===== config.mk =====
export PLATFORM = asap7
export DESIGN_NAME = modc_field_join_flat
export DESIGN_NICKNAME = d
export VERILOG_FILES = /design/src/rtl/modc_field_join_if.sv /design/src/rtl/modc_field_join.sv /design/src/flat_wrapper.sv
export SDC_FILE = /design/constraint.sdc
export NUM_CORES = 1
export LEC_CHECK = 0
export BUFFER_PORTS_ARGS = -buffer_cell BUFx2_ASAP7_75t_R
export CORE_MARGIN = 1.2
export CORE_UTILIZATION = 45
export CORNER = TC
export DETAILED_ROUTE_END_ITERATION = 8
export PLACE_DENSITY = 0.79
export SYNTH_ARGS = -nofsm -noshare
export SYNTH_HDL_FRONTEND = slang
export SYNTH_SLANG_ARGS = --single-unit

===== constraint.sdc =====
# times in ps, capacitances in fF
create_clock -name clk -period 285 [get_ports clk]
set_input_delay 28.5 -clock clk [delete_from_list [all_inputs] [get_ports clk]]
set_output_delay 28.5 -clock clk [all_outputs]
set_load 5 [all_outputs]

===== src/rtl/modc_field_join_if.sv =====
// Field-join bus: two valid/ready field streams in and one joined-pair stream out.
// The master drives the fields and o_ready. The slave (the join block) drives the readies and the pair.
interface modc_field_join_if #(
  parameter int unsigned A = 8,
  parameter int unsigned B = 9
);
  logic         f1_valid;
  logic [A-1:0] f1_data;
  logic         f1_ready;

  logic         f2_valid;
  logic [B-1:0] f2_data;
  logic         f2_ready;

  logic         o_valid;
  logic [A-1:0] o_i1;
  logic [B-1:0] o_i2;
  logic         o_ready;

  modport master (
    output f1_valid, f1_data, f2_valid, f2_data, o_ready,
    input  f1_ready, f2_ready, o_valid, o_i1, o_i2
  );

  modport slave (
    input  f1_valid, f1_data, f2_valid, f2_data, o_ready,
    output f1_ready, f2_ready, o_valid, o_i1, o_i2
  );
endinterface


===== src/rtl/modc_field_join.sv =====
// Pairs the field-1 and field-2 streams in arrival order and presents each pair as a registered beat to modc.
// Optional MODC_FIELD_JOIN_STATS_EN adds the join_cnt and stall_cnt counters.
module modc_field_join #(
  parameter int unsigned A = 8,
  parameter int unsigned B = 9
) (
  input  logic             clk,
  input  logic             rst,
  modc_field_join_if.slave bus
`ifdef MODC_FIELD_JOIN_STATS_EN
  ,
  output logic [15:0]      join_cnt,
  output logic [15:0]      stall_cnt
`endif
);

  logic         slot1_vld;
  logic [A-1:0] slot1_data;
  logic         slot2_vld;
  logic [B-1:0] slot2_data;

  logic         o_valid_q;
  logic [A-1:0] o_i1_q;
  logic [B-1:0] o_i2_q;

  logic         out_free;
  logic         join_fire;
  logic         f1_ready;
  logic         f2_ready;
  logic         acc1;
  logic         acc2;

  // Readies depend only on registered state and o_ready, never on the incoming valids.
  always_comb begin
    out_free  = !o_valid_q || bus.o_ready;
    join_fire = slot1_vld && slot2_vld && out_free;
    f1_ready  = !slot1_vld || join_fire;
    f2_ready  = !slot2_vld || join_fire;
    acc1      = bus.f1_valid && f1_ready;
    acc2      = bus.f2_valid && f2_ready;
  end

  assign bus.f1_ready = f1_ready;
  assign bus.f2_ready = f2_ready;
  assign bus.o_valid  = o_valid_q;
  assign bus.o_i1     = o_i1_q;
  assign bus.o_i2     = o_i2_q;

  // Field-1 slot: an accept in the join cycle reloads the slot, so it stays valid.
  always_ff @(posedge clk) begin
    if (rst) begin
      slot1_vld  <= 1'b0;
      slot1_data <= '0;
    end else if (acc1) begin
      slot1_vld  <= 1'b1;
      slot1_data <= bus.f1_data;
    end else if (join_fire) begin
      slot1_vld  <= 1'b0;
    end
  end

  always_ff @(posedge clk) begin
    if (rst) begin
      slot2_vld  <= 1'b0;
      slot2_data <= '0;
    end else if (acc2) begin
      slot2_vld  <= 1'b1;
      slot2_data <= bus.f2_data;
    end else if (join_fire) begin
      slot2_vld  <= 1'b0;
    end
  end

  // Output register: the payload keeps its last value after the beat drains.
  always_ff @(posedge clk) begin
    if (rst) begin
      o_valid_q <= 1'b0;
      o_i1_q    <= '0;
      o_i2_q    <= '0;
    end else if (join_fire) begin
      o_valid_q <= 1'b1;
      o_i1_q    <= slot1_data;
      o_i2_q    <= slot2_data;
    end else if (o_valid_q && bus.o_ready) begin
      o_valid_q <= 1'b0;
    end
  end

`ifdef MODC_FIELD_JOIN_STATS_EN
  // Free-running counters that wrap at 16 bits.
  always_ff @(posedge clk) begin
    if (rst) begin
      join_cnt  <= 16'd0;
      stall_cnt <= 16'd0;
    end else begin
      if (join_fire) begin
        join_cnt <= join_cnt + 16'd1;
      end
      if (o_valid_q && !bus.o_ready) begin
        stall_cnt <= stall_cnt + 16'd1;
      end
    end
  end
`endif

endmodule


===== src/flat_wrapper.sv =====
// flat-port wrapper written by rule: the top's interface ports become plain ports
module modc_field_join_flat 
#(
  parameter int unsigned A = 8,
  parameter int unsigned B = 9
)
  (clk, rst, bus_f1_valid, bus_f1_data, bus_f2_valid, bus_f2_data, bus_o_ready, bus_f1_ready, bus_f2_ready, bus_o_valid, bus_o_i1, bus_o_i2);
  modc_field_join_if #(.A(A), .B(B)) bus_i ();
  input  logic clk;
  input  logic rst;
  input wire logic [$bits(bus_i.f1_valid)-1:0] bus_f1_valid;
  input wire logic [$bits(bus_i.f1_data)-1:0] bus_f1_data;
  input wire logic [$bits(bus_i.f2_valid)-1:0] bus_f2_valid;
  input wire logic [$bits(bus_i.f2_data)-1:0] bus_f2_data;
  input wire logic [$bits(bus_i.o_ready)-1:0] bus_o_ready;
  output wire logic [$bits(bus_i.f1_ready)-1:0] bus_f1_ready;
  output wire logic [$bits(bus_i.f2_ready)-1:0] bus_f2_ready;
  output wire logic [$bits(bus_i.o_valid)-1:0] bus_o_valid;
  output wire logic [$bits(bus_i.o_i1)-1:0] bus_o_i1;
  output wire logic [$bits(bus_i.o_i2)-1:0] bus_o_i2;
  assign bus_i.f1_valid = bus_f1_valid;
  assign bus_i.f1_data = bus_f1_data;
  assign bus_i.f2_valid = bus_f2_valid;
  assign bus_i.f2_data = bus_f2_data;
  assign bus_i.o_ready = bus_o_ready;
  assign bus_f1_ready = bus_i.f1_ready;
  assign bus_f2_ready = bus_i.f2_ready;
  assign bus_o_valid = bus_i.o_valid;
  assign bus_o_i1 = bus_i.o_i1;
  assign bus_o_i2 = bus_i.o_i2;
  modc_field_join #(.A(A), .B(B)) u_core (.clk(clk), .rst(rst), .bus(bus_i));
endmodule

* Word-level counts from Yosys, hierarchy flattened
Cells that the tools add are included.
** Storage, ports and cells
- Bits in registers :: 37
- Bits in latches :: 0
- RAM bits :: 0
- ROM bits :: 0
- Bits of input ports :: 22
- Output and inout bits :: 20
- Logic and storage cells :: 26
- Memories :: 0
** Cells by class
- $add $sub $neg :: 0
- Multiply operators :: 0
- Divide/modulo/power cells :: 0
- $lt $le $gt $ge :: 0
- Equal/unequal tests :: 0
- Shift-type cells :: 0
- Muxes and demuxes :: 5
- Bitwise logic cells :: 0
- Reduce and logical (&&, ||, !) cells :: 14
** Operators with widths (count)
- 2-bit nonzero test :: 3
- 1-bit logical AND :: 5
- 1-bit two-way mux :: 5
- 1-bit zero test :: 3
- 1-bit logical OR :: 3

* Logic depth before layout (Yosys ltp)
Gate-level depths: netlist of run 1.
- Word-level depth :: 6
- Gate-level depth with buffers :: 5
- Gate-level depth less buffers :: 3

* Worst setup path after synthesis of run 1
Ideal clock, no wire load.
- Kind :: reg2reg
- Start point :: reg u_core.slot2_vld
- End point :: reg u_core.o_i1_q[6] (netlist: u_core.bus.o_i1[6])
- Library setup time :: 20.1 ps
- Data arrival time :: 186.8 ps
- Required time :: 264.9 ps
- Slack :: 78.1 ps
- Cell stages (with the launch flop) :: 6
- Buffers on the path :: 2
- Clock period less this slack :: 206.9 ps
- Cells stage by stage :: DFFHQNx1 NOR2x2 BUFx4f NAND2x2 BUFx3 OA211x2
** On the way
- Cells in the longest elaborated chain, start to end :: 2
** RTL lines
- start, declared :: line modc_field_join.sv:19 : logic slot2_vld;
- start signal, assigned :: line modc_field_join.sv:64 : slot2_vld <= 1'b0;
- start signal, assigned :: line modc_field_join.sv:67 : slot2_vld <= 1'b1;
- start signal, assigned :: line modc_field_join.sv:70 : slot2_vld <= 1'b0;
- 1-bit logical AND (2 in series) :: line modc_field_join.sv:36 : join_fire = slot1_vld && slot2_vld && out_free;
- end signal, assigned :: line modc_field_join.sv:82 : o_i1_q <= slot1_data;
- end, declared :: line modc_field_join.sv:23 : logic [A-1:0] o_i1_q;
No other way between the ends.
A chain may end at the register's enable or synchronous reset.

* Final worst setup path of run 1
- Start point :: reg u_core.o_valid_q (netlist: u_core.bus.o_valid)
- End point :: out bus_f1_ready
** On the way
- Cells in the longest elaborated chain, start to end :: 4
** RTL lines
- start, declared :: line modc_field_join.sv:22 : logic o_valid_q;
- start signal, assigned :: line modc_field_join.sv:77 : o_valid_q <= 1'b0;
- start signal, assigned :: line modc_field_join.sv:81 : o_valid_q <= 1'b1;
- start signal, assigned :: line modc_field_join.sv:85 : o_valid_q <= 1'b0;
- 1-bit zero test :: line modc_field_join.sv:35 : out_free = !o_valid_q || bus.o_ready;
- 1-bit logical OR :: line modc_field_join.sv:35
- 1-bit logical AND :: line modc_field_join.sv:36
- 1-bit logical OR :: line modc_field_join.sv:37 : f1_ready = !slot1_vld || join_fire;
- end, declared :: line flat_wrapper.sv:16 : output wire logic [$bits(bus_i.f1_ready)-1:0] bus_f1_ready;
No other way between the ends.

==> results.py, run 1 <==
metrics = {
    "status": {
        "outcome": "completed",
    },
    "synthesis": {
        "synth.top_cell.area_share": 0.450,
        "yosys.cell_types.count": 20,
        "async_sr_flop_fraction": 0,
        "postSynthCellCount": 168,
        "synth.yosys.warnings": 1,
        "synth-main-ff-cell": "DFFHQNx1_ASAP7_75t_R",
        "yosys_register_bits": 37,
        "ys_seq_area_frac": 0.450,
        "synthTopCellsByArea": "DFFHQNx1_ASAP7_75t_R (45%), AOI221x1_ASAP7_75t_R (14%), OA211x2_ASAP7_75t_R (8.3%)",
        "synth_fp_nets": 190,
        "synth.cell_area_sq_um": 24.0,
        "synth_top_cell_by_area": "DFFHQNx1_ASAP7_75t_R",
        "syn-mean-instance-area_sq_um": 0.143,
    },
    "floorplan": {
        "ioPinCount": 42,
        "rows": 26,
        "initial_utilization": 0.472,
        "core_area_sq_um": 50.8,
        "die_h_microns": 9.70,
        "floorplan.die_area_sq_um": 94.1,
        "die_width_microns": 9.70,
    },
    "timing": {
        "final.min_clock_period_ps": 275,
        "timing.setup.tns_ps": 0,
        "fin_worst_skew_ps": 3.88,
        "worst_pin_slew_ps": 101,
        "setup_viol_count_final": 0,
        "unrepaired_setup_endpoints_after_global_routing": "no",
        "final.period_utilization": 0.963,
        "report.final.slew_viol_count": 0,
        "fmaxAchievable_mhz": 3640,
        "hold_viol_final": 0,
        "slew-limit-headroom": 0.685,
    },
    "route": {
        "detailedRoute.firstIterationViolations": 56,
        "detail_route.drc_violations": 0,
        "vias": 1579,
        "detailedRoute.firstPassIterationCount": 2,
        "wirelength_microns": 392,
        "routed_wire_length_per_instance_microns": 1.47,
        "detail-route-antenna-nets": 0,
        "average_vias_per_placed_instance": 5.91,
    },
    "clock_network": {
        "clk_transition_reported_paths_ps": 30,
        "clock_latency_ps": 50,
        "cts.root.buffer_cell": "BUFx2_ASAP7_75t_R",
        "tritoncts_num_sinks": 37,
        "cts-buffers-inserted": 5,
        "cts_tree": "built",
        "cts_max_level": 2,
        "ctsLongestPathBuffers": 2,
    },
    "final_layout": {
        "finalCoreUtilization": 0.561,
        "register_area_sq_um": 10.8,
        "mostFrequentLayoutCells": "BUFx2_ASAP7_75t_R (54), INVx1_ASAP7_75t_R (37), DFFHQNx1_ASAP7_75t_R (37)",
        "post_layout_net_count": 237,
        "layout.cells.most_common": "BUFx2_ASAP7_75t_R",
        "area_delta_synth_final_pct": 18.8,
        "num-fill-cells": 289,
        "area_of_the_multi_input_gates_sq_um": 10.1,
        "drive_above_1_share": 0.391,
        "antenna-diode-count": 0,
    },
    "global_routing": {
        "grt_pass1_wl_microns": 652,
        "groute.usage.overall": 0.0520,
        "grt_pass1_vias": 1519,
        "grt_remaining_overflow": 0,
        "grt_max_degree": 21,
    },
    "placement": {
        "globalplace.congestion": 0.498,
        "detailed_place_hpwl_microns": 296,
        "input_output_buffers": 41,
    },
    "power": {
        "ir_worst_vdd_mv": 2.17,
        "static-leakage-power_uw": 0.0225,
        "power_density_nw_per_um2": 10800,
    },
    "worst_hold_path": {
        "hold_crit_endpoint": "u_core.slot2_data[1]",
        "hold_path_class": "in -> reg",
        "whs_path_depth": 3,
        "timing.hold.worst.start": "bus_f2_data[1]",
    },
    "setup_path": {
        "timing.critical_path.to_type": "output port",
        "critical_path.reg2reg.startpoint": "u_core.bus.o_valid",
        "path_class": "reg -> out",
        "rrSetupSlack_ps": 64,
        "crit_fanout": 20,
        "cp-start-kind": "register",
        "regToRegEndpoint": "u_core.slot2_data[2]",
        "critical_path_arrival_ps": 246,
        "cp.required_ps": 257,
        "worst-r2r-cell-count": 4,
    },
    "job": {
        "max-cap-violations": 0,
    },
}
==> worst max-delay path: stages, from the launching register on <==
cell and delay [ps]:
DFFHQNx1_ASAP7_75t_R 64, OR2x6_ASAP7_75t_R 42, AO21x2_ASAP7_75t_R 48, BUFx2_ASAP7_75t_R 38
==> area by class of cell <==
cell class | count | share of cell area
Timing Repair Buffer | 52 | 0.135
Inverter | 38 | 0.0588
Multi-Input combinational cell | 81 | 0.355
Sequential cell | 37 | 0.379
Tap cell | 52 | 0.0532
Clock buffer | 7 | 0.0194
==> synthesized netlist by cell type, types with 2 or more instances <==
library cell          count
OA211x2_ASAP7_75t_R      17
BUFx3_ASAP7_75t_R         2
DFFHQNx1_ASAP7_75t_R     37
OA31x2_ASAP7_75t_R        2
AOI221x1_ASAP7_75t_R     17
AOI21x1_ASAP7_75t_R       2
NAND2x1_ASAP7_75t_R       2
INVx1_ASAP7_75t_R        37
NOR2x1_ASAP7_75t_R       18
BUFx12f_ASAP7_75t_R       2
AO21x1_ASAP7_75t_R       18
BUFx2_ASAP7_75t_R         6
==> report_power, final <==
group	switching, uW	total (uW)	internal [uW]
registers	7.20	175	167
clock network	44.8	72.6	27.7
logic	34.8	61.0	26.2
==> worst max path at each step <==
stage                       startpoint                  to  slack, ps  depth (start not counted)
global route        u_core.bus.o_valid        bus_f1_ready          2                          3
CTS                 u_core.bus.o_valid        bus_f1_ready          8                          3
floorplan             u_core.slot2_vld  u_core.bus.o_i1[6]         78                          5
detailed placement                 rst  u_core.bus.o_i1[2]         64                          3
finish              u_core.bus.o_valid        bus_f1_ready         10                          3
global placement                   rst  u_core.bus.o_i1[5]         65                          3
==> what timing repair did <==
| item | in CTS | in global routing |
|---|---|---|
| hold buffers | 1 | 6 |
| resized for setup | 0 | 0 |
| setup buffers | 0 | 1 |
| setup endpoints to repair | 0 | 1 |
| endpoints found under the hold margin | 1 | 6 |
==> sequential cells by signal, summed over array words and instances, names as in the netlist <==
signal and flops:
u_core.bus.o_i1 8, u_core.bus.o_i2 9, u_core.bus.o_valid 1, u_core.slot1_data 8
u_core.slot1_vld 1, u_core.slot2_data 9, u_core.slot2_vld 1
==> per-layer routing <==
| layer | track usage | routed length [microns] |
|---|---|---|
| M6 | 0 | 0 |
| M5 | 0.0344 | 29 |
| M7 | 0 | 0 |
| M4 | 0.0197 | 34 |
| M3 | 0.0874 | 169 |
| M2 | 0.116 | 158 |
==> stage by stage <==
step | total power, uW | setup slack, ps | instance area [sq um] | cells | hold WS, ps
2_1_floorplan | 228 | 78.1 | 24.0 | 168 | 41.5
3_3_place_gp | 240 | 65.0 | 27.4 | 252 | 60.0
6_report | 308 | 10.4 | 28.5 | 267 | 1.79
4_1_cts | 308 | 7.66 | 28.0 | 260 | 0.153
5_1_grt | 318 | 1.94 | 28.5 | 267 | 0.0520
3_5_place_dp | 240 | 63.8 | 27.4 | 252 | 60.6
==> cells by family (layout without fill, tap and decap cells) <==
logic type | count (synthesis) | in the layout | share of synthesized area
flops | 37 | 37 | 0.450
buf+inv | 50 | 97 | 0.128
simple gates | 23 | 23 | 0.0924
compound gates | 58 | 58 | 0.329
(Power assumes the default switching activity.)
==> run 2: changes to the inputs <==
--- a/config.mk
+++ b/config.mk
@@ -10,7 +10,7 @@
 export CORE_UTILIZATION = 45
 export CORNER = TC
 export DETAILED_ROUTE_END_ITERATION = 8
-export PLACE_DENSITY = 0.79
+export PLACE_DENSITY_LB_ADDON = 0.2
 export SYNTH_ARGS = -nofsm -noshare
 export SYNTH_HDL_FRONTEND = slang
 export SYNTH_SLANG_ARGS = --single-unit
==> run 2 against run 1 <==
Against the previous run:
- clock power rose by 7.9%
- count of clock-buffer cells in the layout did not move
- clock skew rose by 1.1 ps
- register-to-register slack improved by 11 ps
- first-iteration DRC count fell by 57%
- global-route usage rose by 0.45 points
- sequential share of layout area fell by 1.5 points
==> results.py, run 2 (synthesis gave the netlist of run 1 again) <==
metrics = {
    "route": {
        "wirelength_microns": 439,
        "routed-wl-m3_microns": 194,
        "vias": 1689,
        "detail_route.drc_violations": 0,
        "average_vias_per_placed_instance": 5.99,
        "dr_wl_m4_microns": 35,
        "detailedRoute.firstIterationViolations": 24,
        "detail-route-antenna-nets": 0,
        "topRoutingLayerUsed": "M5",
        "detailedRoute.firstPassIterationCount": 2,
        "routed_wire_length_per_instance_microns": 1.56,
        "detail_route.wirelength.m2_microns": 179,
    },
    "timing": {
        "final.period_utilization": 0.929,
        "finalWorstSetupSlack_ps": 20.2,
        "setup_viol_count_final": 0,
        "unrepaired_setup_endpoints_after_global_routing": "no",
        "whs_ps": 1.56,
        "slew-limit-headroom": 0.679,
        "report.final.slew_viol_count": 0,
        "worst_pin_slew_ps": 103,
        "fin_worst_skew_ps": 4.97,
        "timing.setup.tns_ps": 0,
        "final.min_clock_period_ps": 265,
        "fmaxAchievable_mhz": 3780,
        "hold_viol_final": 0,
    },
    "worst_hold_path": {
        "hold_crit_endpoint": "u_core.slot2_data[8]",
        "hold_path_class": "in -> reg",
        "whs_path_depth": 3,
        "timing.hold.worst.start": "bus_f2_data[8]",
    },
    "setup_path": {
        "timing.critical_path.cells": "OR2x6 > AO21x2 > BUFx2",
        "cp.required_ps": 257,
        "path_class": "reg -> out",
        "timing.critical_path.to_type": "output port",
        "cp_top_family": "flip-flops",
        "crit_path_max_incr_delay_ps": 67,
        "critical_path_arrival_ps": 236,
        "timing.critical_path.buf_inv": 1,
        "worst-r2r-cell-count": 4,
        "critical_path.reg2reg.startpoint": "u_core.bus.o_valid",
        "rrSetupSlack_ps": 75,
        "crit_fanout": 20,
        "critical_path.slowest_cell": "DFFHQNx1_ASAP7_75t_R",
        "regToRegEndpoint": "u_core.slot2_data[8]",
        "cp-start-kind": "register",
    },
    "placement": {
        "detailed_place_hpwl_microns": 329,
        "globalplace.congestion": 0.507,
        "post-place-ws_ps": 61.5,
        "input_output_buffers": 41,
    },
    "clock_network": {
        "cts.root.buffer_cell": "BUFx2_ASAP7_75t_R",
        "tritoncts_num_sinks": 37,
        "cts_max_level": 2,
        "ctsLongestPathBuffers": 2,
        "cts_tree": "built",
        "clock_latency_ps": 52,
        "cts-buffers-inserted": 5,
        "clk_transition_reported_paths_ps": 34,
    },
    "floorplan": {
        "initial_utilization": 0.472,
        "die_h_microns": 9.70,
        "rows": 26,
        "die_width_microns": 9.70,
        "floorplan.die_area_sq_um": 94.1,
        "ioPinCount": 42,
        "core_area_sq_um": 50.8,
    },
    "global_routing": {
        "grt_remaining_overflow": 0,
        "grt_pass1_vias": 1601,
        "grt_pass1_wl_microns": 707,
        "groute.usage.overall": 0.0565,
        "grt_max_degree": 21,
    },
    "job": {
        "max-cap-violations": 0,
    },
    "final_layout": {
        "num-fill-cells": 279,
        "drive_above_1_share": 0.430,
        "mostFrequentLayoutCells": "BUFx2_ASAP7_75t_R (62), INVx1_ASAP7_75t_R (37), DFFHQNx1_ASAP7_75t_R (37)",
        "post_layout_net_count": 251,
        "register_area_sq_um": 10.8,
        "antenna-diode-count": 0,
        "layout.cells.most_common": "BUFx2_ASAP7_75t_R",
        "area_delta_synth_final_pct": 23.8,
        "area_of_the_multi_input_gates_sq_um": 10.1,
    },
    "power": {
        "power_density_nw_per_um2": 10800,
        "ir_worst_vdd_mv": 2.45,
        "static-leakage-power_uw": 0.0238,
    },
    "status": {
        "outcome": "completed",
    },
}
[run 2: cell count changes in the layout (fill, tap and decap cells not counted), sizes merged]
cell,change
BUF,+14
INV,+1
[run 2: area by class of cell]
cell class,instances,area share
flip-flops and latches,37,0.363
multi-input cells,81,0.341
repair buffers,66,0.167
inverters,38,0.0565
well taps,52,0.0511
clock buffers,7,0.0187
clock inverters,1,0.00246
[run 2: layer usage]
layer	vias to the layer above	global-route usage
M4	30	0.0243
M7	-	0
M6	0	0
M5	0	0.0261
M3	92	0.106
M1	686	-
M2	881	0.119
[run 2: how the worst max path moves through the flow]
stage / start / end / slack [ps] / cells past startpoint
3_3_place_gp: rst / u_core.bus.o_i1[4] / 66 / 3
4_1_cts: u_core.bus.o_valid / bus_f1_ready / 2 / 3
2_1_floorplan: u_core.slot2_vld / u_core.bus.o_i1[6] / 78 / 5
5_1_grt: u_core.bus.o_valid / bus_f1_ready / 11 / 3
3_5_place_dp: rst / u_core.bus.o_i1[7] / 61 / 3
6_report: u_core.bus.o_valid / bus_f1_ready / 20 / 3
[run 2: where the power goes]
part	internal (uW)	total, uW	leakage [uW]	switching [uW]
Combinational	29.8	66.0	0.0149	36.1
Clock	29.1	78.3	0.000622	49.2
Sequential	167	175	0.00833	7.61
Total	226	319	0.0238	92.9
[run 2: repair_timing]
action                                 CTS  global route
endpoints found under the hold margin    9             6
gates resized for setup                  0             0
setup buffers                            0             7
hold buffers                             9             6
setup endpoints to repair                0             1
[run 2: metrics by stage]
step,area [sq um],power [uW],cells,utilization
after floorplan,24.0,228,168,-
after global placement,27.4,240,252,0.538
after detailed placement,27.4,241,252,0.538
after CTS,28.6,316,269,0.564
after global routing,29.7,329,282,0.584
final,29.7,319,282,0.584
[run 2: worst register-to-register path, stage by stage (launching register included)]
cell and delay, ps:
DFFHQNx1_ASAP7_75t_R 67, OR2x6_ASAP7_75t_R 44, AO21x1_ASAP7_75t_R 34, BUFx3_ASAP7_75t_R 31, AOI221x1_ASAP7_75t_R 18
